The PDK used here is ASAP7 with modified .lib files: the timing, capacitance and power values were changed, while the .lef, .gds and wire RC files are unchanged. All results below are for the modified .lib, and differ from what the original PDK gives.

===== config.mk =====
export PLATFORM = asap7
export DESIGN_NAME = idma_obi_read_outstanding
export DESIGN_NICKNAME = d
export VERILOG_FILES = /design/src/rtl/idma_obi_read_outstanding.sv
export SDC_FILE = /design/constraint.sdc
export NUM_CORES = 1
export LEC_CHECK = 0
export BUFFER_PORTS_ARGS = -buffer_cell BUFx2_ASAP7_75t_R
export CORE_MARGIN = 1
export CORE_UTILIZATION = 57
export CORNER = TC
export CTS_CLUSTER_SIZE = 10
export DETAILED_ROUTE_END_ITERATION = 8
export PLACE_DENSITY_LB_ADDON = 0.05
export RECOVER_POWER = 50
export SYNTH_ARGS = -nofsm -noshare
export SYNTH_HDL_FRONTEND = slang
export SYNTH_SLANG_ARGS = --single-unit
export TC_NLDM_LIB_FILES = /design/modified/asap7sc7p5t_AO_RVT_TT_nldm_211120.lib /design/modified/asap7sc7p5t_INVBUF_RVT_TT_nldm_220122.lib /design/modified/asap7sc7p5t_OA_RVT_TT_nldm_211120.lib /design/modified/asap7sc7p5t_SIMPLE_RVT_TT_nldm_211120.lib /design/modified/asap7sc7p5t_SEQ_RVT_TT_nldm_220123.lib

===== constraint.sdc =====
# times in ps, capacitances in fF
create_clock -name clk_i -period 690 [get_ports clk_i]
set_input_delay 138 -clock clk_i [delete_from_list [all_inputs] [get_ports clk_i]]
set_output_delay 138 -clock clk_i [all_outputs]
set_load 10 [all_outputs]

===== src/rtl/idma_obi_read_outstanding.sv =====
// idma_obi_read_outstanding
//   Multi-outstanding OBI read port for the iDMA transport layer. It issues
//   one word-aligned OBI read per meta beat and keeps up to NumOutstanding
//   reads in flight. Every rvalid is captured into a response FIFO, because
//   OBI cannot stall responses. FIFO head bytes are released to the dataflow
//   buffer under a per-beat offset/tailer mask. One error-accumulated response
//   is returned per transfer.
//
// Ports
//   clk_i, rst_ni                      clock, async active-low reset
//   meta_addr_i/valid_i, meta_ready_o  per-beat read address
//   dp_offset_i/tailer_i/last_i        per-beat byte window and last flag
//   dp_valid_i, dp_ready_o             beat descriptor handshake (ready = beat done)
//   obi_req_o/addr_o/we_o/be_o         OBI request channel
//   obi_gnt_i                          OBI grant
//   obi_rvalid_i/rdata_i/err_i         OBI response channel (no back-pressure)
//   buffer_in_o/valid_o, ready_i       per-byte handshake toward the buffer
//   rsp_err_o/valid_o, rsp_ready_i     per-transfer response
//   busy_o                             reads in flight or response pending
module idma_obi_read_outstanding #(
  parameter int unsigned DataWidth      = 32,
  parameter int unsigned AddrWidth      = 32,
  parameter int unsigned NumOutstanding = 4,
  parameter int unsigned StrbWidth      = DataWidth / 8,
  parameter int unsigned OffsetWidth    = $clog2(StrbWidth)
) (
  input  logic                   clk_i,
  input  logic                   rst_ni,
  input  logic [AddrWidth-1:0]   meta_addr_i,
  input  logic                   meta_valid_i,
  output logic                   meta_ready_o,
  input  logic [OffsetWidth-1:0] dp_offset_i,
  input  logic [OffsetWidth-1:0] dp_tailer_i,
  input  logic                   dp_last_i,
  input  logic                   dp_valid_i,
  output logic                   dp_ready_o,
  output logic                   obi_req_o,
  output logic [AddrWidth-1:0]   obi_addr_o,
  output logic                   obi_we_o,
  output logic [StrbWidth-1:0]   obi_be_o,
  input  logic                   obi_gnt_i,
  input  logic                   obi_rvalid_i,
  input  logic [DataWidth-1:0]   obi_rdata_i,
  input  logic                   obi_err_i,
  output logic [DataWidth-1:0]   buffer_in_o,
  output logic [StrbWidth-1:0]   buffer_in_valid_o,
  input  logic [StrbWidth-1:0]   buffer_in_ready_i,
  output logic                   rsp_err_o,
  output logic                   rsp_valid_o,
  input  logic                   rsp_ready_i,
  output logic                   busy_o
);

  localparam int unsigned CntWidth = $clog2(NumOutstanding + 1);
  localparam int unsigned PtrWidth = (NumOutstanding > 1) ? $clog2(NumOutstanding) : 1;
  localparam logic [CntWidth-1:0]  MaxCnt    = CntWidth'(NumOutstanding);
  localparam logic [PtrWidth-1:0]  LastPtr   = PtrWidth'(NumOutstanding - 1);
  localparam logic [AddrWidth-1:0] AlignMask = ~(AddrWidth'(StrbWidth - 1));

  logic [CntWidth-1:0]  inflight_q, inflight_d;
  logic [CntWidth-1:0]  fifo_cnt_q, fifo_cnt_d;
  logic [PtrWidth-1:0]  wr_ptr_q, wr_ptr_d;
  logic [PtrWidth-1:0]  rd_ptr_q, rd_ptr_d;
  logic [DataWidth-1:0] data_q [NumOutstanding];
  logic [DataWidth-1:0] data_d [NumOutstanding];
  logic [NumOutstanding-1:0] err_q, err_d;
  logic [StrbWidth-1:0] done_q, done_d;
  logic                 sticky_err_q, sticky_err_d;
  logic                 rsp_err_q, rsp_err_d;
  logic                 rsp_valid_q, rsp_valid_d;

  logic [StrbWidth-1:0] mask;
  logic [StrbWidth-1:0] accepted;
  logic                 grant, push, pop;
  logic                 fifo_empty, active, covered, rsp_free;
  logic                 head_err;

  // Request side is purely combinational from meta. Gating with rst_ni keeps
  // the request low while reset is held, even with meta_valid_i asserted.
  assign obi_req_o    = rst_ni && meta_valid_i && (inflight_q < MaxCnt);
  assign grant        = obi_req_o && obi_gnt_i;
  assign meta_ready_o = grant;
  assign obi_addr_o   = meta_addr_i & AlignMask;
  assign obi_we_o     = 1'b0;
  assign obi_be_o     = '1;

  always_comb begin
    mask = '0;
    for (int i = 0; i < int'(StrbWidth); i++) begin
      mask[i] = (i >= int'(dp_offset_i)) && (i < int'(StrbWidth) - int'(dp_tailer_i));
    end
  end

  assign fifo_empty        = (fifo_cnt_q == '0);
  assign head_err          = err_q[rd_ptr_q];
  assign buffer_in_o       = data_q[rd_ptr_q];
  assign active            = !fifo_empty && dp_valid_i;
  assign buffer_in_valid_o = active ? (mask & ~done_q) : '0;
  assign accepted          = buffer_in_valid_o & buffer_in_ready_i;
  // An empty mask is trivially covered, so such a beat retires at once.
  assign covered           = (((done_q | accepted) & mask) == mask);
  // A last beat may only retire when the response register can take it.
  assign rsp_free          = !rsp_valid_q || rsp_ready_i;
  assign pop               = active && covered && (!dp_last_i || rsp_free);
  assign push              = obi_rvalid_i;
  assign dp_ready_o        = pop;

  assign rsp_valid_o = rsp_valid_q;
  assign rsp_err_o   = rsp_err_q;
  assign busy_o      = (inflight_q != '0) || rsp_valid_q;

  always_comb begin
    inflight_d = inflight_q;
    if (grant && !pop) begin
      inflight_d = inflight_q + CntWidth'(1);
    end else if (!grant && pop) begin
      inflight_d = inflight_q - CntWidth'(1);
    end
  end

  always_comb begin
    data_d     = data_q;
    err_d      = err_q;
    wr_ptr_d   = wr_ptr_q;
    rd_ptr_d   = rd_ptr_q;
    fifo_cnt_d = fifo_cnt_q;
    if (push) begin
      data_d[wr_ptr_q] = obi_rdata_i;
      err_d[wr_ptr_q]  = obi_err_i;
      wr_ptr_d         = (wr_ptr_q == LastPtr) ? '0 : wr_ptr_q + PtrWidth'(1);
    end
    if (pop) begin
      rd_ptr_d = (rd_ptr_q == LastPtr) ? '0 : rd_ptr_q + PtrWidth'(1);
    end
    if (push && !pop) begin
      fifo_cnt_d = fifo_cnt_q + CntWidth'(1);
    end else if (!push && pop) begin
      fifo_cnt_d = fifo_cnt_q - CntWidth'(1);
    end
  end

  always_comb begin
    done_d       = done_q | accepted;
    sticky_err_d = sticky_err_q;
    rsp_valid_d  = rsp_valid_q;
    rsp_err_d    = rsp_err_q;
    if (rsp_ready_i) begin
      rsp_valid_d = 1'b0;
    end
    if (pop) begin
      done_d = '0;
      if (dp_last_i) begin
        rsp_valid_d  = 1'b1;
        rsp_err_d    = sticky_err_q | head_err;
        sticky_err_d = 1'b0;
      end else begin
        sticky_err_d = sticky_err_q | head_err;
      end
    end
  end

  always_ff @(posedge clk_i or negedge rst_ni) begin
    if (!rst_ni) begin
      inflight_q   <= '0;
      fifo_cnt_q   <= '0;
      wr_ptr_q     <= '0;
      rd_ptr_q     <= '0;
      data_q       <= '{default: '0};
      err_q        <= '0;
      done_q       <= '0;
      sticky_err_q <= 1'b0;
      rsp_err_q    <= 1'b0;
      rsp_valid_q  <= 1'b0;
    end else begin
      inflight_q   <= inflight_d;
      fifo_cnt_q   <= fifo_cnt_d;
      wr_ptr_q     <= wr_ptr_d;
      rd_ptr_q     <= rd_ptr_d;
      data_q       <= data_d;
      err_q        <= err_d;
      done_q       <= done_d;
      sticky_err_q <= sticky_err_d;
      rsp_err_q    <= rsp_err_d;
      rsp_valid_q  <= rsp_valid_d;
    end
  end

  // A response must belong to a granted read, and the inflight limit means
  // the FIFO can never be full when one arrives.
  rvalid_legal_a : assert property (@(posedge clk_i) disable iff (!rst_ni)
    obi_rvalid_i |-> ((inflight_q != '0) && (fifo_cnt_q != MaxCnt)));

endmodule


===== asap7_excerpts/config.mk =====
# Some lines of asap7/config.mk
# A value set with ?= is a default, which the design's own settings replace.
export DONT_USE_CELLS          = *x1p*_ASAP7* *xp*_ASAP7*
export DONT_USE_CELLS          += SDF* ICG*
export IO_PLACER_H             ?= M4
export IO_PLACER_V             ?= M5
export MIN_ROUTING_LAYER       ?= M2
export MIN_CLK_ROUTING_LAYER   ?= M4
export MAX_ROUTING_LAYER       ?= M7

===== asap7_excerpts/tech.lef =====
# Some lines of asap7/lef/asap7_tech_1x_201209.lef
LAYER M1
  TYPE ROUTING ;
  DIRECTION VERTICAL ;
  PITCH 0.036 ;
  WIDTH 0.018 ;
END M1
LAYER M2
  TYPE ROUTING ;
  DIRECTION HORIZONTAL ;
  WIDTH 0.018 ;
  PITCH 0.045 0.036 ;
END M2
LAYER M3
  TYPE ROUTING ;
  DIRECTION VERTICAL ;
  PITCH 0.036 ;
  WIDTH 0.018 ;
END M3
LAYER M4
  TYPE ROUTING ;
  DIRECTION HORIZONTAL ;
  PITCH 0.048 ;
  WIDTH 0.024 ;
END M4
LAYER M5
  TYPE ROUTING ;
  DIRECTION VERTICAL ;
  PITCH 0.048 ;
  WIDTH 0.024 ;
END M5
LAYER M6
  TYPE ROUTING ;
  DIRECTION HORIZONTAL ;
  PITCH 0.064 ;
  WIDTH 0.032 ;
END M6
LAYER M7
  TYPE ROUTING ;
  DIRECTION VERTICAL ;
  PITCH 0.064 ;
  WIDTH 0.032 ;
  TYPE ROUTING ;
  DIRECTION VERTICAL ;
END M7
# Some lines of asap7/lef/asap7sc7p5t_28_R_1x_220121a.lef
SITE asap7sc7p5t
  CLASS CORE ;
  SIZE 0.054 BY 0.270 ;
END asap7sc7p5t

===== asap7_excerpts/setRC.tcl =====
# Some lines of asap7/setRC.tcl
# Resistance in kohm and capacitance in fF, per um of wire. Final timing uses extracted values instead.
set_layer_rc -layer M2 -resistance 4.62311E-02 -capacitance 1.84542E-01
set_layer_rc -layer M3 -resistance 3.63251E-02 -capacitance 1.53955E-01
set_layer_rc -layer M4 -resistance 2.03083E-02 -capacitance 1.89434E-01
set_layer_rc -layer M5 -resistance 1.93005E-02 -capacitance 1.71593E-01
set_layer_rc -layer M6 -resistance 1.18619E-02 -capacitance 1.76146E-01
set_layer_rc -layer M7 -resistance 1.25311E-02 -capacitance 1.47030E-01
set_wire_rc -signal -resistance 3.23151E-02 -capacitance 1.73323E-01
set_wire_rc -clock -resistance 5.13971E-02 -capacitance 1.44549E-01

===== asap7_excerpts/modified/cells.lib =====
/* Modified .lib (not the original ASAP7 values) */
/* An excerpt, not the whole library; the values are the modified ones that the flow read. Cells:
   for some kinds of gate, the type with the most instances after synthesis of run 1. Some cells of
   the worst setup path after synthesis of run 1 are included. Delay tables are given for some arcs
   of that path, cut to the rows and columns near its slews and loads. Of an arc's conditions, only
   those that set its delay on the path are kept. The other tables are samples, cut to their first
   index points. Units and nominal conditions, the same in each file, are given once. Everything
   else is left out. */
/* /design/modified/asap7sc7p5t_AO_RVT_TT_nldm_211120.lib (modified) */
library (asap7sc7p5t_AO_RVT_TT_nldm_211120) {
  delay_model : table_lookup;
  capacitive_load_unit (1,ff);
  leakage_power_unit : "1pW";
  time_unit : "1ps";
  voltage_unit : "1V";
  nom_voltage : 0.7;
  lu_table_template (delay_template_7x7_x1) {
    variable_1 : input_net_transition;
    variable_2 : total_output_net_capacitance;
  }
  power_lut_template (power_template_7x7_x1) {
    variable_1 : input_transition_time;
    variable_2 : total_output_net_capacitance;
  }
  cell (AO21x1_ASAP7_75t_R) {
    area : 0.08748;
    leakage_power () {
      value : 304.546;
    }
    pin (Y) {
      direction : output;
      function : "(A1 * A2) + (B)";
      internal_power () {
        related_pin : "B";
        when : "(!A1 * !A2)";
        rise_power (power_template_7x7_x1) {
          index_1 ("5, 10");
          index_2 ("0.72, 1.44, 2.88");
          values ( \
            "0.0727718, 0.0756907, 0.0780804", \
            "0.0697766, 0.0725306, 0.0750082" \
          );
        }
      }
    }
    pin (A1) {
      direction : input;
      capacitance : 0.717272;
    }
    pin (A2) {
      direction : input;
      capacitance : 0.735326;
    }
    pin (B) {
      direction : input;
      capacitance : 0.736251;
    }
  }
  cell (AO32x1_ASAP7_75t_R) {
    area : 0.11664;
    pin (Y) {
      direction : output;
      function : "(A1 * A2 * A3) + (B1 * B2)";
      timing () {
        related_pin : "B1";
        timing_sense : positive_unate;
        timing_type : combinational;
        when : "(A1 * A2 * !A3 * B2)";
        cell_fall (delay_template_7x7_x1) {
          index_1 ("20, 40");
          index_2 ("0.72, 1.44");
          values ( \
            "57.7841, 63.9029", \
            "69.402, 75.496" \
          );
        }
      }
    }
    pin (A1) {
      direction : input;
      capacitance : 0.648095;
    }
    pin (A2) {
      direction : input;
      capacitance : 0.537765;
    }
    pin (A3) {
      direction : input;
      capacitance : 0.600272;
    }
    pin (B1) {
      direction : input;
      capacitance : 0.571536;
    }
    pin (B2) {
      direction : input;
      capacitance : 0.517462;
    }
  }
}
/* /design/modified/asap7sc7p5t_INVBUF_RVT_TT_nldm_220122.lib (modified) */
library (asap7sc7p5t_INVBUF_RVT_TT_nldm_211120) {
  lu_table_template (delay_template_7x7_x1) {
    variable_1 : input_net_transition;
    variable_2 : total_output_net_capacitance;
  }
  cell (BUFx2_ASAP7_75t_R) {
    area : 0.0729;
    leakage_power () {
      value : 238.745;
    }
    pin (Y) {
      direction : output;
      function : "A";
    }
    pin (A) {
      direction : input;
      capacitance : 0.705248;
    }
  }
  cell (BUFx3_ASAP7_75t_R) {
    area : 0.08748;
    pin (Y) {
      direction : output;
      function : "A";
      timing () {
        related_pin : "A";
        timing_sense : positive_unate;
        timing_type : combinational;
        cell_fall (delay_template_7x7_x1) {
          index_1 ("10, 20");
          index_2 ("2.88, 5.76, 11.52, 23.04");
          values ( \
            "27.3533, 32.3504, 41.2249, 58.1125", \
            "32.2344, 37.2038, 45.8532, 62.7252" \
          );
        }
      }
    }
    pin (A) {
      direction : input;
      capacitance : 0.831059;
    }
  }
  cell (INVx1_ASAP7_75t_R) {
    area : 0.04374;
    leakage_power () {
      value : 86.97;
    }
    pin (Y) {
      direction : output;
      function : "!A";
      timing () {
        related_pin : "A";
        timing_sense : negative_unate;
        timing_type : combinational;
        cell_rise (delay_template_7x7_x1) {
          index_1 ("5, 10, 20");
          index_2 ("0.72, 1.44, 2.88");
          values ( \
            "9.18651, 13.0889, 20.7154", \
            "11.5701, 15.4491, 23.0262", \
            "15.419, 20.3072, 28.1489" \
          );
        }
      }
    }
    pin (A) {
      direction : input;
      capacitance : 0.669522;
    }
  }
}
/* /design/modified/asap7sc7p5t_OA_RVT_TT_nldm_211120.lib (modified) */
library (asap7sc7p5t_OA_RVT_TT_nldm_211120) {
  lu_table_template (delay_template_7x7_x1) {
    variable_1 : input_net_transition;
    variable_2 : total_output_net_capacitance;
  }
  cell (OA211x2_ASAP7_75t_R) {
    area : 0.11664;
    leakage_power () {
      value : 327.983;
    }
    pin (Y) {
      direction : output;
      function : "(A1 * B * C) + (A2 * B * C)";
    }
    pin (A1) {
      direction : input;
      capacitance : 0.683329;
    }
    pin (A2) {
      direction : input;
      capacitance : 0.723671;
    }
    pin (B) {
      direction : input;
      capacitance : 0.551337;
    }
    pin (C) {
      direction : input;
      capacitance : 0.566236;
    }
  }
  cell (OAI21x1_ASAP7_75t_R) {
    area : 0.11664;
    pin (Y) {
      direction : output;
      function : "(!A1 * !A2) + (!B)";
      timing () {
        related_pin : "B";
        timing_sense : negative_unate;
        timing_type : combinational;
        when : "(!A1 * A2)";
        cell_rise (delay_template_7x7_x1) {
          index_1 ("20, 40");
          index_2 ("0.72, 1.44");
          values ( \
            "18.0081, 21.9749", \
            "23.955, 29.6064" \
          );
        }
      }
    }
    pin (A1) {
      direction : input;
      capacitance : 1.55736;
    }
    pin (A2) {
      direction : input;
      capacitance : 1.3335;
    }
    pin (B) {
      direction : input;
      capacitance : 1.75097;
    }
  }
}
/* /design/modified/asap7sc7p5t_SIMPLE_RVT_TT_nldm_211120.lib (modified) */
library (asap7sc7p5t_SIMPLE_RVT_TT_nldm_211120) {
  lu_table_template (delay_template_7x7_x1) {
    variable_1 : input_net_transition;
    variable_2 : total_output_net_capacitance;
  }
  power_lut_template (power_template_7x7_x1) {
    variable_1 : input_transition_time;
    variable_2 : total_output_net_capacitance;
  }
  cell (AND3x1_ASAP7_75t_R) {
    area : 0.08748;
    leakage_power () {
      value : 149.125;
    }
    pin (Y) {
      direction : output;
      function : "(A * B * C)";
    }
    pin (A) {
      direction : input;
      capacitance : 0.684116;
    }
    pin (B) {
      direction : input;
      capacitance : 0.641497;
    }
    pin (C) {
      direction : input;
      capacitance : 0.640656;
    }
  }
  cell (AND4x1_ASAP7_75t_R) {
    area : 0.10206;
    pin (Y) {
      direction : output;
      function : "(A * B * C * D)";
      timing () {
        related_pin : "C";
        timing_sense : positive_unate;
        timing_type : combinational;
        cell_rise (delay_template_7x7_x1) {
          index_1 ("20, 40");
          index_2 ("0.72, 1.44");
          values ( \
            "40.6056, 45.8718", \
            "44.85, 50.1656" \
          );
        }
      }
    }
    pin (A) {
      direction : input;
      capacitance : 0.689759;
    }
    pin (B) {
      direction : input;
      capacitance : 0.640924;
    }
    pin (C) {
      direction : input;
      capacitance : 0.637193;
    }
    pin (D) {
      direction : input;
      capacitance : 0.658624;
    }
  }
  cell (FAx1_ASAP7_75t_R) {
    area : 0.20412;
    leakage_power () {
      value : 555.935;
    }
    pin (CON) {
      direction : output;
      function : "(!A * !B) + (!A * !CI) + (!B * !CI)";
    }
    pin (SN) {
      direction : output;
      function : "(A * B * !CI) + (A * !B * CI) + (!A * B * CI) + (!A * !B * !CI)";
      timing () {
        related_pin : "CI";
        timing_sense : non_unate;
        timing_type : combinational;
        cell_fall (delay_template_7x7_x1) {
          index_1 ("40, 80");
          index_2 ("0.72, 1.44");
          values ( \
            "66.2269, 85.338", \
            "80.0457, 101.545" \
          );
        }
      }
    }
    pin (A) {
      direction : input;
      capacitance : 2.35678;
    }
    pin (B) {
      direction : input;
      capacitance : 2.57576;
    }
    pin (CI) {
      direction : input;
      capacitance : 1.92785;
    }
  }
  cell (NAND2x1_ASAP7_75t_R) {
    area : 0.08748;
    leakage_power () {
      value : 134.116;
    }
    pin (Y) {
      direction : output;
      function : "(!A) + (!B)";
      timing () {
        related_pin : "A";
        timing_sense : negative_unate;
        timing_type : combinational;
        cell_rise (delay_template_7x7_x1) {
          index_1 ("20, 40");
          index_2 ("1.44, 2.88");
          values ( \
            "21.7552, 28.5222", \
            "29.3715, 37.2884" \
          );
        }
      }
    }
    pin (A) {
      direction : input;
      capacitance : 0.980281;
    }
    pin (B) {
      direction : input;
      capacitance : 0.980428;
    }
  }
  cell (NOR2x1_ASAP7_75t_R) {
    area : 0.08748;
    leakage_power () {
      value : 233.058;
    }
    pin (Y) {
      direction : output;
      function : "(!A * !B)";
      timing () {
        related_pin : "B";
        timing_sense : negative_unate;
        timing_type : combinational;
        cell_fall (delay_template_7x7_x1) {
          index_1 ("5, 10");
          index_2 ("0.72, 1.44");
          values ( \
            "12.6437, 16.8876", \
            "15.4035, 19.6209" \
          );
        }
      }
      internal_power () {
        related_pin : "B";
        rise_power (power_template_7x7_x1) {
          index_1 ("5, 10");
          index_2 ("0.72, 1.44");
          values ( \
            "0.303348, 0.309293", \
            "0.293731, 0.302878" \
          );
        }
      }
    }
    pin (A) {
      direction : input;
      capacitance : 0.961306;
    }
    pin (B) {
      direction : input;
      capacitance : 0.976493;
    }
  }
  cell (OR2x2_ASAP7_75t_R) {
    area : 0.08748;
    pin (Y) {
      direction : output;
      function : "(A) + (B)";
      timing () {
        related_pin : "B";
        timing_sense : positive_unate;
        timing_type : combinational;
        cell_fall (delay_template_7x7_x1) {
          index_1 ("20, 40");
          index_2 ("1.44, 2.88");
          values ( \
            "31.9664, 35.9729", \
            "38.9213, 42.988" \
          );
        }
      }
    }
    pin (A) {
      direction : input;
      capacitance : 0.628329;
    }
    pin (B) {
      direction : input;
      capacitance : 0.645747;
    }
  }
  cell (OR4x1_ASAP7_75t_R) {
    area : 0.10206;
    leakage_power () {
      value : 142.123;
    }
    pin (Y) {
      direction : output;
      function : "(A) + (B) + (C) + (D)";
    }
    pin (A) {
      direction : input;
      capacitance : 0.739257;
    }
    pin (B) {
      direction : input;
      capacitance : 0.6843;
    }
    pin (C) {
      direction : input;
      capacitance : 0.679243;
    }
    pin (D) {
      direction : input;
      capacitance : 0.703368;
    }
  }
  cell (TIEHIx1_ASAP7_75t_R) {
    area : 0.04374;
    leakage_power () {
      value : 1.28018;
    }
    pin (H) {
      direction : output;
      function : "1";
    }
  }
  cell (XNOR2x2_ASAP7_75t_R) {
    area : 0.16038;
    leakage_power () {
      value : 352.44;
    }
    pin (Y) {
      direction : output;
      function : "(A * B) + (!A * !B)";
      timing () {
        related_pin : "A";
        timing_sense : positive_unate;
        timing_type : combinational;
        when : "B";
        cell_rise (delay_template_7x7_x1) {
          index_1 ("5, 10");
          index_2 ("1.44, 2.88");
          values ( \
            "29.7177, 34.733", \
            "31.2845, 36.2992" \
          );
        }
      }
    }
    pin (A) {
      direction : input;
      capacitance : 1.23527;
    }
    pin (B) {
      direction : input;
      capacitance : 1.19424;
    }
  }
}
/* /design/modified/asap7sc7p5t_SEQ_RVT_TT_nldm_220123.lib (modified) */
library (asap7sc7p5t_SEQ_RVT_TT_nldm_220123) {
  lu_table_template (delay_template_7x7) {
    variable_1 : input_net_transition;
    variable_2 : total_output_net_capacitance;
  }
  power_lut_template (passive_power_template_7x1) {
    variable_1 : input_transition_time;
  }
  cell (DFFASRHQNx1_ASAP7_75t_R) {
    area : 0.37908;
    leakage_power () {
      value : 455.917;
    }
    pin (QN) {
      direction : output;
      function : "IQN";
      timing () {
        related_pin : "CLK";
        timing_sense : non_unate;
        timing_type : rising_edge;
        cell_rise (delay_template_7x7) {
          index_1 ("5, 10, 20");
          index_2 ("0.72, 1.44");
          values ( \
            "63.0818, 69.4613", \
            "65.2032, 71.5806", \
            "69.3303, 75.729" \
          );
        }
      }
    }
    pin (CLK) {
      direction : input;
      capacitance : 0.50456;
      internal_power () {
        when : "(!D * !RESETN * !SETN * !QN)";
        rise_power (passive_power_template_7x1) {
          index_1 ("5, 10, 20");
          values ( \
            "0.333767, 0.330135, 0.324035" \
          );
        }
      }
    }
    pin (D) {
      direction : input;
      capacitance : 0.61223;
    }
    pin (RESETN) {
      direction : input;
      capacitance : 0.806371;
    }
    pin (SETN) {
      direction : input;
      capacitance : 1.1766;
    }
    ff (IQN,IQNN) {
      clear : "!SETN";
      clocked_on : "CLK";
      next_state : "!D";
      preset : "!RESETN";
    }
  }
}

# results with the modified .lib
# Cells and area after synthesis of run 1, for the excerpt's cell types
[synth_cells_by_type]
columns = ["cell", "count", "area_um2"]
rows = [
  ["AO21x1", 194, 16.971],
  ["NOR2x1", 165, 14.434],
  ["DFFASRHQNx1", 149, 56.483],
  ["INVx1", 93, 4.068],
  ["BUFx2", 89, 6.488],
  ["NAND2x1", 42, 3.674],
  ["OA211x2", 36, 4.199],
  ["AND3x1", 16, 1.400],
  ["OR4x1", 7, 0.714],
  ["OAI21x1", 6, 0.700],
  ["XNOR2x2", 5, 0.802],
  ["AND4x1", 4, 0.408],
  ["BUFx3", 3, 0.262],
  ["AO32x1", 2, 0.233],
  ["OR2x2", 2, 0.175],
  ["FAx1", 1, 0.204],
  ["TIEHIx1", 1, 0.044],
  ["types not in the excerpt (13)", 36, 3.951],
  ["all cells", 851, 115.211],
]

# Cell delays on the worst setup path before layout of run 1
# Ideal clock, no wire load.
[synth_launch]
path_type = "input -> register"
port_arrival_ps = 138.0
[synth_path_arcs]
columns = ["cell", "arc", "edges", "input_slew_ps", "fanout", "output_load_fF", "cell_delay_ps"]
rows = [
  ["NOR2x1", "B->Y", "rise->fall", 0.0, 2, 1.20, 12.7],
  ["AO32x1", "B1->Y", "fall->fall", 35.7, 1, 0.68, 66.6],
  ["OR4x1", "B->Y", "fall->fall", 21.1, 3, 2.94, 56.9],
  ["OR2x2", "B->Y", "fall->fall", 34.0, 1, 0.83, 35.1],
  ["BUFx3", "A->Y", "fall->fall", 11.5, 8, 7.24, 35.3],
  ["NAND2x1", "A->Y", "fall->rise", 27.5, 1, 1.93, 27.0],
  ["FAx1", "CI->SN", "rise->fall", 41.7, 2, 1.30, 82.2],
  ["AND3x1", "B->Y", "fall->fall", 58.6, 1, 1.75, 40.7],
  ["OAI21x1", "B->Y", "fall->rise", 20.4, 1, 0.64, 17.7],
  ["AND4x1", "C->Y", "rise->rise", 36.9, 1, 0.61, 43.4],
]
[synth_path_end]
arrival_time_ps = 555.7
t_required_ps = 657.0
path_slack_ps = 101.3

# results with the modified .lib
==> out/qor.csv, run 1 <==
metric;value;unit
rsz0062_at_grt;yes;
syn_area;115;um2
clockBufferDepth;2;
fin_skew;7.78;ps
gp_congestion;0.542;
startpoint;rd_ptr_q[0];
htreeDepth;4;
synth_top_area_share;49.0;%
ys_types;30;
wirelength;2040;um
multiInputGateArea;47.7;um2
cap_violations;1;
setup_violations;0;
endpoint_kind;primary output;
clk_latency;129;ps
path_class;register to primary output;
synth_flop_cell;DFFASRHQNx1;
via_per_inst;6.49;
io_buffers;90;
status;finished, violations left;
tritoncts;built;
ant_nets;0;
drc;0;
start_util;58.0;%
grt_pass1_wl;3250;um
whs;17.7;ps
period_needed;677;ps
leakage;159;nW
cp_cell_sequence;BUFx4 > OA211x2 > AO21x1 > BUFx2;
row_count;52;
regArea;56.5;um2
drv_slew;102;
drive_above_1_share;19.5;%
use_m2;22.0;%
critPathLaunchType;register;
use_m3;18.1;%
synth-simple-area-share;19.7;%
die_h;16.2;um
track_usage;9.42;%
clock_sinks;149;
cpPeakStageDelay;106;ps
synth_comb_area_leader;compound AO/OA/AOI/OAI gates;
synth_fa_ha_area_share;0.177;%
crit_path_max_fanout;26;
period_share;98.1;%
drt-pass1-iter-count;4;
fillers;1134;
yosysTopAreaCell;DFFASRHQNx1;
r2r-start;rsp_valid_o;
root_buffer;BUFx4;
grt_pass1_vias;6945;
cts-buffers-inserted;17;
die_width;16.2;um
fin_nets;1119;
synth_area_leaders;DFFASRHQNx1 49%, AO21x1 15%, NOR2x1 13%;
dp.final_hpwl;1230;um
yosys_warnings;1;
drt_iter0_markers;153;
synth_cells;851;
num_antenna_cells;0;
synth_compound_area_share;20.7;%
grt.busiest_layer;M2;
ir_drop;5.34;mV
fin_setup_tns;0;ps
overflow;0;
async_flop_share;100;%
worstPathArrival;539;ps
violations;capacitance limit, slew limit;
hp-class;input port to async pin;
die_area;263;um2
area_growth;15.0;%
use_m4;3.02;%
yosysSeqAreaShare;49.0;%
dr_total_vias;7485;
power;0.00186;W
ys_ff_latch;149;
hold_viol_final;0;
grt_max_degree;109;
wl_per_cell;1.77;um
synth_xor_area_share;0.696;%
clk_pin_slew_worst_paths;23;ps
required;552;ps
coreArea;199;um2
power_density;14000;mW/mm2
cpMaxStageDelayCell;DFFASRHQNx1;
max-slew-margin-rel;-93.2;%
avgSynthCellArea;0.135;um2
max_freq;1480;MHz
worstMarginPinSlew;618;ps
ios;160;
## per-layer routing
metal	share of wire [%]	wire [um]
M2	38	767
M3	47	958
M4	11	218
M5	4.5	91
M6	0	0
M7	0	0
## path summary, 6_finish.rpt
| path | endpoint | cells after the start | slack, ps |
|---|---|---|---|
| setup / recovery | buffer_in_o[23] | 4 | 13 |
| hold / removal | done_q[0] | 2 | 18 |
| setup reg to reg | inflight_q[1] | 9 | 120 |
| hold reg to reg | sticky_err_q | 1 | 85 |
| max in group asynchronous | wr_ptr_q[1] | 4 | 124 |
| min in group clk_i | data_q[32] | 2 | 55 |
## cells in the mapped netlist (all sizes together), types with 4 or more instances
cell type    n
AND2         9
DFFASRHQN  149
OR3          5
OA21         8
AND3        16
INV         95
NAND2       42
OAI21        6
OA211       36
OR4          7
NOR2       166
XNOR2        5
AO21       194
AND4         4
BUF         93
## worst max-delay path, delay by kind of cell, from the launching register on
family,cells,cell delay [ps]
AOI/OAI and AO/OA,2,147
buffers and inverters,2,142
DFF,1,106
## per-stage QoR
step / util [%] / instances / instance area, um2 / worst slack, ps
after global placement: 63.6 / 1119 / 126 / 68.1
after detailed placement: 63.6 / 1119 / 126 / 62.0
after global routing: 66.7 / 1153 / 133 / -6.39
final: 66.7 / 1153 / 133 / 12.9
after CTS: 66.5 / 1151 / 132 / 1.60
after floorplan: - / 1005 / 122 / 101
## power by group
group / switching, W / leakage, nW / internal (W)
clock: 0.000107 / 14.2 / 0.000182
combinational: 0.000570 / 104 / 0.000348
sequential: 0.000104 / 40.5 / 0.000544
## logic make-up after synthesis
kind of cell,count (synthesis)
AND/OR/NAND/NOR,254
AO/OA/AOI/OAI,252
buffers and inverters,188
flip-flops,149
XOR/XNOR,5
other,2
adder cells (fa/ha/maj),1
## final cells by class
cell class / count / share of cell area, %
flip-flops and latches: 149 / 42.6
multi-input cells: 512 / 36.0
repair buffers: 106 / 6.58
tie cells: 156 / 5.15
clock buffers: 29 / 4.10
inverters: 95 / 3.19
well taps: 104 / 2.29
clock inverters: 2 / 0.121
## sequential cells by signal (all words and copies together), names as in the netlist
signal and count:
fifo_cnt_q 3, done_q 4, rsp_err_o 1, rd_ptr_q 2
inflight_q 3, rsp_valid_o 1, err_q 4, wr_ptr_q 2
data_q 128, sticky_err_q 1
## cells in the final DEF (no fill, tap or decap), types with 3 or more instances in the layout
master,Yosys,routed
AND4x1,4,4
INVx1,93,92
OA211x2,36,36
NOR2x2,1,3
BUFx2,89,93
TIELOx1,1,3
DFFASRHQNx1,149,149
AO21x1,194,194
BUFx3,3,6
BUFx8,0,5
AND3x1,16,16
BUFx6f,1,9
BUFx10,0,16
XNOR2x2,5,5
TIEHIx1,1,153
OR4x1,7,7
OR3x1,5,5
NOR2x1,165,163
OA21x2,8,8
OAI21x1,6,6
INVx3,1,3
NAND2x1,42,42
AND2x2,9,9
## what timing repair did
item / in CTS / in global routing
cloned: 0 / 1
pin swaps: 7 / 8
hold endpoints to repair: 1 / 0
setup endpoints to repair: 31 / 9
gates resized for setup: 1 / 5
setup buffers: 0 / 1
hold buffers: 1 / 0
No activity file was read; power rests on OpenSTA's default activity.
==> run 2, diff against run 1 <==
--- a/config.mk
+++ b/config.mk
@@ -5,12 +5,14 @@
 export SDC_FILE = /design/constraint.sdc
 export NUM_CORES = 1
 export LEC_CHECK = 0
+export ABC_AREA = 1
 export BUFFER_PORTS_ARGS = -buffer_cell BUFx2_ASAP7_75t_R
 export CORE_MARGIN = 1
 export CORE_UTILIZATION = 57
 export CORNER = TC
 export CTS_CLUSTER_SIZE = 10
 export DETAILED_ROUTE_END_ITERATION = 8
+export GPL_ROUTABILITY_DRIVEN = 0
 export PLACE_DENSITY_LB_ADDON = 0.05
 export RECOVER_POWER = 50
 export SYNTH_ARGS = -nofsm -noshare
==> constraint.sdc (replaced) <==
# times in ps, capacitances in fF
create_clock -name clk_i -period 640 [get_ports clk_i]
set_input_delay 128 -clock clk_i [delete_from_list [all_inputs] [get_ports clk_i]]
set_output_delay 128 -clock clk_i [all_outputs]
set_load 10 [all_outputs]
# results with the modified .lib
==> run 2 against run 1 <==
Effect of this change:
- first-iteration DRC count up 48%
- setup slack got worse by 0.42 ps
- clock skew fell by 0.54 ps
- flip-flop and latch count unchanged
- clock power is 6% higher
- final cell count down 4.6%
- synthesized area fell by 1.1%
- cell area decreased by 0.36%
- routed wire length increased by 11%
- non-clock buffer count rose by 2
- the run ends with slew limit unresolved
- core utilization about the same
==> out/qor.csv, run 2 <==
metric;value;unit;change
grt_pass1_wl;3700;um;was 3250 um
avgSynthCellArea;0.145;um2;was 0.135 um2
holdCritStartpoint;rsp_ready_i;;
ir_drop;4.20;mV;was 5.34 mV
clk_latency;129;ps;about the same
seqPwrFrac;35.0;%;was 34.9%
grt_max_degree;81;;was 109
worstPathArrival;500;ps;was 539 ps
violations;slew limit;;was capacitance limit, slew limit
synth_comb_area_leader;compound AO/OA/AOI/OAI gates;;unchanged
ant_nets;0;;unchanged
largestRegisters;data_q x128, done_q x4, err_q x4;;unchanged
start_util;57.6;%;was 58.0%
overflow;0;;unchanged
period_needed;628;ps;
ios;160;;unchanged
synth_compound_area_share;22.8;%;was 20.7%
syn_area;114;um2;was 115 um2
synth_cells;787;;was 851
status;finished, violations left;;unchanged
hp-class;input port to register;;was input port to async pin
dp.final_hpwl;1390;um;was 1230 um
r2r-end;inflight_q[2];;was inflight_q[1]
reg2regPathDepth;11;;was 9
hold_viol_final;0;;unchanged
root_buffer;BUFx4;;unchanged
yosysSeqAreaShare;49.6;%;was 49.0%
wl_per_cell;2.06;um;was 1.77 um
rsz0062_at_grt;no;;was yes
leakage;154;nW;was 159 nW
max-slew-margin-rel;-58.9;%;was -93.2%
row_count;52;;unchanged
async_flop_share;100;%;unchanged
synth.most_common_cell;NAND2x1;;was AO21x1
drv_slew;81;;was 102
synth_area_leaders;DFFASRHQNx1 50%, NAND2x1 14%, OA21x2 12%;;was DFFASRHQNx1 49%, AO21x1 15%, NOR2x1 13%
worstMarginPinSlew;508;ps;was 618 ps
coreArea;198;um2;was 199 um2
yosys_warnings;1;;unchanged
clk_pin_slew_worst_paths;23;ps;about the same
ys_types;27;;was 30
die_h;16.1;um;was 16.2 um
layout_common_cells;188 x NAND2x1, 153 x TIEHIx1, 149 x DFFASRHQNx1;;was 194 x AO21x1, 163 x NOR2x1, 153 x TIEHIx1
crit_path_max_fanout;34;;was 26
drive_above_1_share;30.3;%;was 19.5%
switching_share;42.8;%;was 42.1%
grt_pass1_vias;7517;;was 6945
startpoint;rd_ptr_q[0];;unchanged
track_usage;10.8;%;was 9.42%
p_sw;0.000858;W;was 0.000782 W
required;512;ps;was 552 ps
drc;0;;unchanged
synth_top_area_share;49.6;%;was 49.0%
cts-buffers-inserted;17;;unchanged
clockBufferDepth;2;;unchanged
die_width;16.1;um;was 16.2 um
synth_xor_area_share;0.729;%;was 0.696%
fillers;1088;;was 1134
yosysTopAreaCell;DFFASRHQNx1;;unchanged
clock_sinks;149;;unchanged
largest_register;data_q;;unchanged
combPwrFrac;49.7;%;was 49.5%
fin_skew;7.24;ps;was 7.78 ps
tritoncts;built;;unchanged
synth_fa_ha_area_share;0.179;%;was 0.177%
via_per_inst;6.99;;was 6.49
min_to;rsp_valid_o;;
clockPowerShare;15.3;%;was 15.6%
reg2reg_slack;120;ps;about the same
path_class;register to primary output;;unchanged
power_density;15200;mW/mm2;was 14000 mW/mm2
synth_flop_cell;DFFASRHQNx1;;unchanged
endpoint_kind;primary output;;unchanged
yosys-top-cells-count;188 x NAND2x1, 149 x DFFASRHQNx1, 136 x AO21x1;;was 194 x AO21x1, 165 x NOR2x1, 149 x DFFASRHQNx1
fin_nets;1065;;was 1119
area_growth;15.9;%;was 15.0%
drt_iter0_markers;226;;was 153
critPathLaunchType;register;;unchanged
die_area;261;um2;was 263 um2
r2r-start;fifo_cnt_q[0];;was rsp_valid_o
synth-simple-area-share;19.6;%;was 19.7%
max_freq;1590;MHz;
wirelength;2270;um;was 2040 um
layout_commonest_cell;NAND2x1;;was AO21x1
htreeDepth;4;;unchanged
drt-pass1-iter-count;3;;was 4
dr_total_vias;7693;;was 7485
whs;21.9;ps;was 17.7 ps
whs_path_depth;2;;
period_share;98.1;%;
fin_setup_tns;0;ps;unchanged
io_buffers;90;;unchanged
intPower;0.00115;W;was 0.00107 W
cap_violations;0;;was 1
ys_ff_latch;149;;unchanged
num_antenna_cells;0;;unchanged
setup_violations;0;;unchanged
largest_register_ffs;128;;unchanged
[run 2: worst max path at each step]
stage / to / depth (start not counted)
after global placement: inflight_q[1] / 13
after CTS: buffer_in_o[0] / 5
after detailed placement: inflight_q[2] / 13
final: buffer_in_o[25] / 5
after global routing: buffer_in_o[13] / 6
after floorplan: buffer_in_o[22] / 6
[run 2: repair_timing]
item / 4_1_cts / 5_1_grt
resized for setup: 8 / 10
cloned: 2 / 0
endpoints found under the setup margin: 32 / 32
hold endpoints to repair: 23 / 0
hold buffers: 1 / 0
setup buffers: 3 / 0
[run 2: through the flow]
| step | instance area [um2] | std cells | util [%] | worst slack (ps) | power (W) |
|---|---|---|---|---|---|
| 6_report | 132 | 1100 | 66.7 | 12.4 | 0.00201 |
| 2_1_floorplan | 121 | 941 | - | 128 | 0.00155 |
| 3_3_place_gp | 126 | 1062 | 63.6 | 73.7 | 0.00168 |
| 5_1_grt | 132 | 1100 | 66.7 | 0.275 | 0.00207 |
| 3_5_place_dp | 126 | 1062 | 63.6 | 62.0 | 0.00169 |
| 4_1_cts | 132 | 1100 | 66.8 | 1.85 | 0.00201 |
[run 2: routing by layer]
layer	vias up	GRT usage [%]	routed length (um)
M7	-	0	0
M6	0	0.242	3
M5	14	3.32	92
M4	122	3.15	245
M3	501	21.8	1120
M2	4284	24.9	803
M1	2772	-	-
[run 2: power by group through the flow]
stage                     combinational (W)  clock (W)  sequential, W
after global placement             0.000970          0       0.000707
after floorplan                    0.000853          0       0.000699
final                              0.000998   0.000307       0.000703
after detailed placement           0.000980          0       0.000711
after CTS                          0.000997   0.000309       0.000701
after global routing                0.00104   0.000318       0.000710
[run 2: critical path, stage by stage (launching register included)]
cell and delay [ps]:
DFFASRHQNx1 106, BUFx12 72, AO21x1 57, AO21x1 47, NAND2x1 21, BUFx2 54
[run 2: logic make-up (layout without fill, tap and decap cells)]
| family | count (synthesis) | count (layout) |
|---|---|---|
| xor gates and xnor gates | 5 | 5 |
| buffers and inverters | 124 | 179 |
| DFF | 149 | 149 |
| AOI/OAI and AO/OA | 273 | 273 |
| and+or+nand+nor | 233 | 233 |
| adders and majority gates | 1 | 1 |
| other | 2 | 156 |
[run 2: final cells by class]
cell class              count  area, um2  area share, %
well taps                 104       3.03           2.30
repair inverters            1     0.0583         0.0442
tie cells                 156       6.82           5.17
clock inverters            10      0.919          0.696
repair buffers            108       8.81           6.67
flip-flops and latches    149       56.5           42.8
clock buffers              22       4.65           3.52
inverters                  38       1.94           1.47
multi-input cells         512       49.4           37.4
==> run 3, diff against run 2 <==
--- a/config.mk
+++ b/config.mk
@@ -14,7 +14,6 @@
 export DETAILED_ROUTE_END_ITERATION = 8
 export GPL_ROUTABILITY_DRIVEN = 0
 export PLACE_DENSITY_LB_ADDON = 0.05
-export RECOVER_POWER = 50
 export SYNTH_ARGS = -nofsm -noshare
 export SYNTH_HDL_FRONTEND = slang
 export SYNTH_SLANG_ARGS = --single-unit
# results with the modified .lib
==> run 3 against run 2 <==
Effect of this change:
- the run now ends clean
- non-clock buffer count unchanged
- clock power barely moved
- total power barely moved
- critical path depth did not move
- cell area grew 0.12%
- flip-flop and latch count unchanged
- via count down 0.17%
- combinational power about the same
- clock skew about the same
- largest cell class unchanged
==> out/qor.csv, run 3 (synthesized netlist as in run 2, its figures left out) <==
metric;value;unit;change
regArea;56.5;um2;unchanged
clk_pin_slew_worst_paths;23;ps;about the same
hold_viol_final;0;;unchanged
cap_violations;0;;unchanged
max_freq;1590;MHz;about the same
ios;160;;unchanged
rsz0062_at_grt;no;;unchanged
io_buffers;90;;unchanged
overflow;0;;unchanged
ant_nets;0;;unchanged
dr_total_vias;7680;;was 7693
period_share;98.1;%;about the same
drive_above_1_share;30.3;%;unchanged
status;complete, no violations;;was finished, violations left
leakage;155;nW;was 154 nW
largestRegisters;data_q x128, done_q x4, err_q x4;;unchanged
die_h;16.1;um;unchanged
layout_common_cells;188 x NAND2x1, 153 x TIEHIx1, 149 x DFFASRHQNx1;;unchanged
layout_commonest_cell;NAND2x1;;unchanged
grt_pass1_wl;3700;um;unchanged
fin_skew;7.19;ps;was 7.24 ps
power;0.00201;W;about the same
grt_pass1_vias;7517;;unchanged
max-slew-margin-rel;28.0;%;was -58.9%
via_per_inst;6.98;;was 6.99
r2r-start;fifo_cnt_q[0];;unchanged
start_util;57.6;%;unchanged
die_width;16.1;um;unchanged
htreeDepth;4;;unchanged
fin_setup_tns;0;ps;unchanged
critPathLaunchType;register;;unchanged
routed-wl-m4;247;um;was 245 um
area_growth;16.0;%;was 15.9%
drt_iter0_markers;219;;was 226
worstPathArrival;500;ps;about the same
reg2reg_slack;121;ps;was 120 ps
hp-class;input port to async pin;;was input port to register
reg2regPathDepth;11;;unchanged
required;512;ps;about the same
largest_register;data_q;;unchanged
period_needed;628;ps;about the same
route.m3.wl;1130;um;was 1120 um
tritoncts;built;;unchanged
clockBufferDepth;2;;unchanged
track_usage;10.8;%;unchanged
r2r-end;inflight_q[2];;unchanged
dp.final_hpwl;1390;um;unchanged
root_buffer;BUFx4;;unchanged
startpoint;rd_ptr_q[0];;unchanged
power_density;15200;mW/mm2;about the same
setup_violations;0;;unchanged
path_class;register to primary output;;unchanged
largest_register_ffs;128;;unchanged
critPathCapture;buffer_in_o[21];;was buffer_in_o[25]
drt-pass1-iter-count;3;;unchanged
fillers;1088;;unchanged
multiInputGateArea;49.4;um2;unchanged
coreArea;198;um2;unchanged
drv_slew;0;;was 81
wl_m2;800;um;was 803 um
num_antenna_cells;0;;unchanged
die_area;261;um2;unchanged
drc;0;;unchanged
wl_per_cell;2.06;um;about the same
row_count;52;;unchanged
clock_sinks;149;;unchanged
ir_drop;4.20;mV;about the same
cts-buffers-inserted;17;;unchanged
wirelength;2270;um;about the same
grt_max_degree;81;;unchanged
fin_nets;1065;;unchanged
whs;15.6;ps;was 21.9 ps
worstMarginPinSlew;230;ps;was 508 ps
crit_path_max_fanout;34;;unchanged
topRoutingLayerUsed;M6;;unchanged
endpoint_kind;primary output;;unchanged
clk_latency;129;ps;about the same
## run 3: changes by cell type in the layout (fill, tap and decap cells not counted)
cell    change
BUFx3       +1
BUFx6f      +2
BUFx2       -3
## run 3: power by group
group,internal [W],leakage [nW],switching (W)
combinational,0.000376,95.8,0.000622
sequential,0.000594,44.6,0.000108
clock,0.000179,14.1,0.000128
total,0.00115,155,0.000858
## run 3: worst max-delay path, stage by stage (launching register included)
cell and delay (ps):
DFFASRHQNx1 106, BUFx12 72, AO21x1 57, AO21x1 47
NAND2x1 21, BUFx2 54
## run 3: worst min path at each step
stage / from / end / slack [ps]
finish: rst_ni / done_q[2] / 16
global route: rst_ni / done_q[2] / 12
CTS: rst_ni / done_q[2] / 15
detailed placement: rsp_valid_o / rsp_valid_o / 92
global placement: rsp_valid_o / rsp_valid_o / 91
floorplan: inflight_q[1] / inflight_q[1] / 88
## run 3: through the flow
stage | cell area, um2 | util (%) | setup slack [ps] | cells
3_5_place_dp | 126 | 63.6 | 62.0 | 1062
3_3_place_gp | 126 | 63.6 | 73.7 | 1062
6_report | 132 | 66.8 | 12.3 | 1100
5_1_grt | 132 | 66.8 | 0.275 | 1100
2_1_floorplan | 121 | - | 128 | 941
4_1_cts | 132 | 66.8 | 1.85 | 1100
## run 3: what timing repair did
| item | CTS | global route |
|---|---|---|
| hold endpoints to repair | 23 | 0 |
| gates resized for setup | 8 | 10 |
| setup buffers | 3 | 0 |
| hold buffers | 1 | 0 |
| pin swaps | 0 | 0 |
| endpoints found under the setup margin | 32 | 32 |
| gates cloned | 2 | 0 |
## run 3: layout make-up
cell class,count,share of cell area [%]
timing repair buffer,108,6.78
clock inverter,10,0.695
inverter,38,1.47
timing repair inverter,1,0.0441
tie,156,5.16
tap,104,2.29
multi-input combinational,512,37.3
clock buffer,22,3.52
sequential,149,42.7
## run 3: per-layer routing
layer | global-route usage (%) | up-vias
M4 | 3.15 | 119
M2 | 24.9 | 4267
M3 | 21.8 | 508
M5 | 3.32 | 14
M6 | 0.242 | 0
M1 | - | 2772
M7 | 0 | -
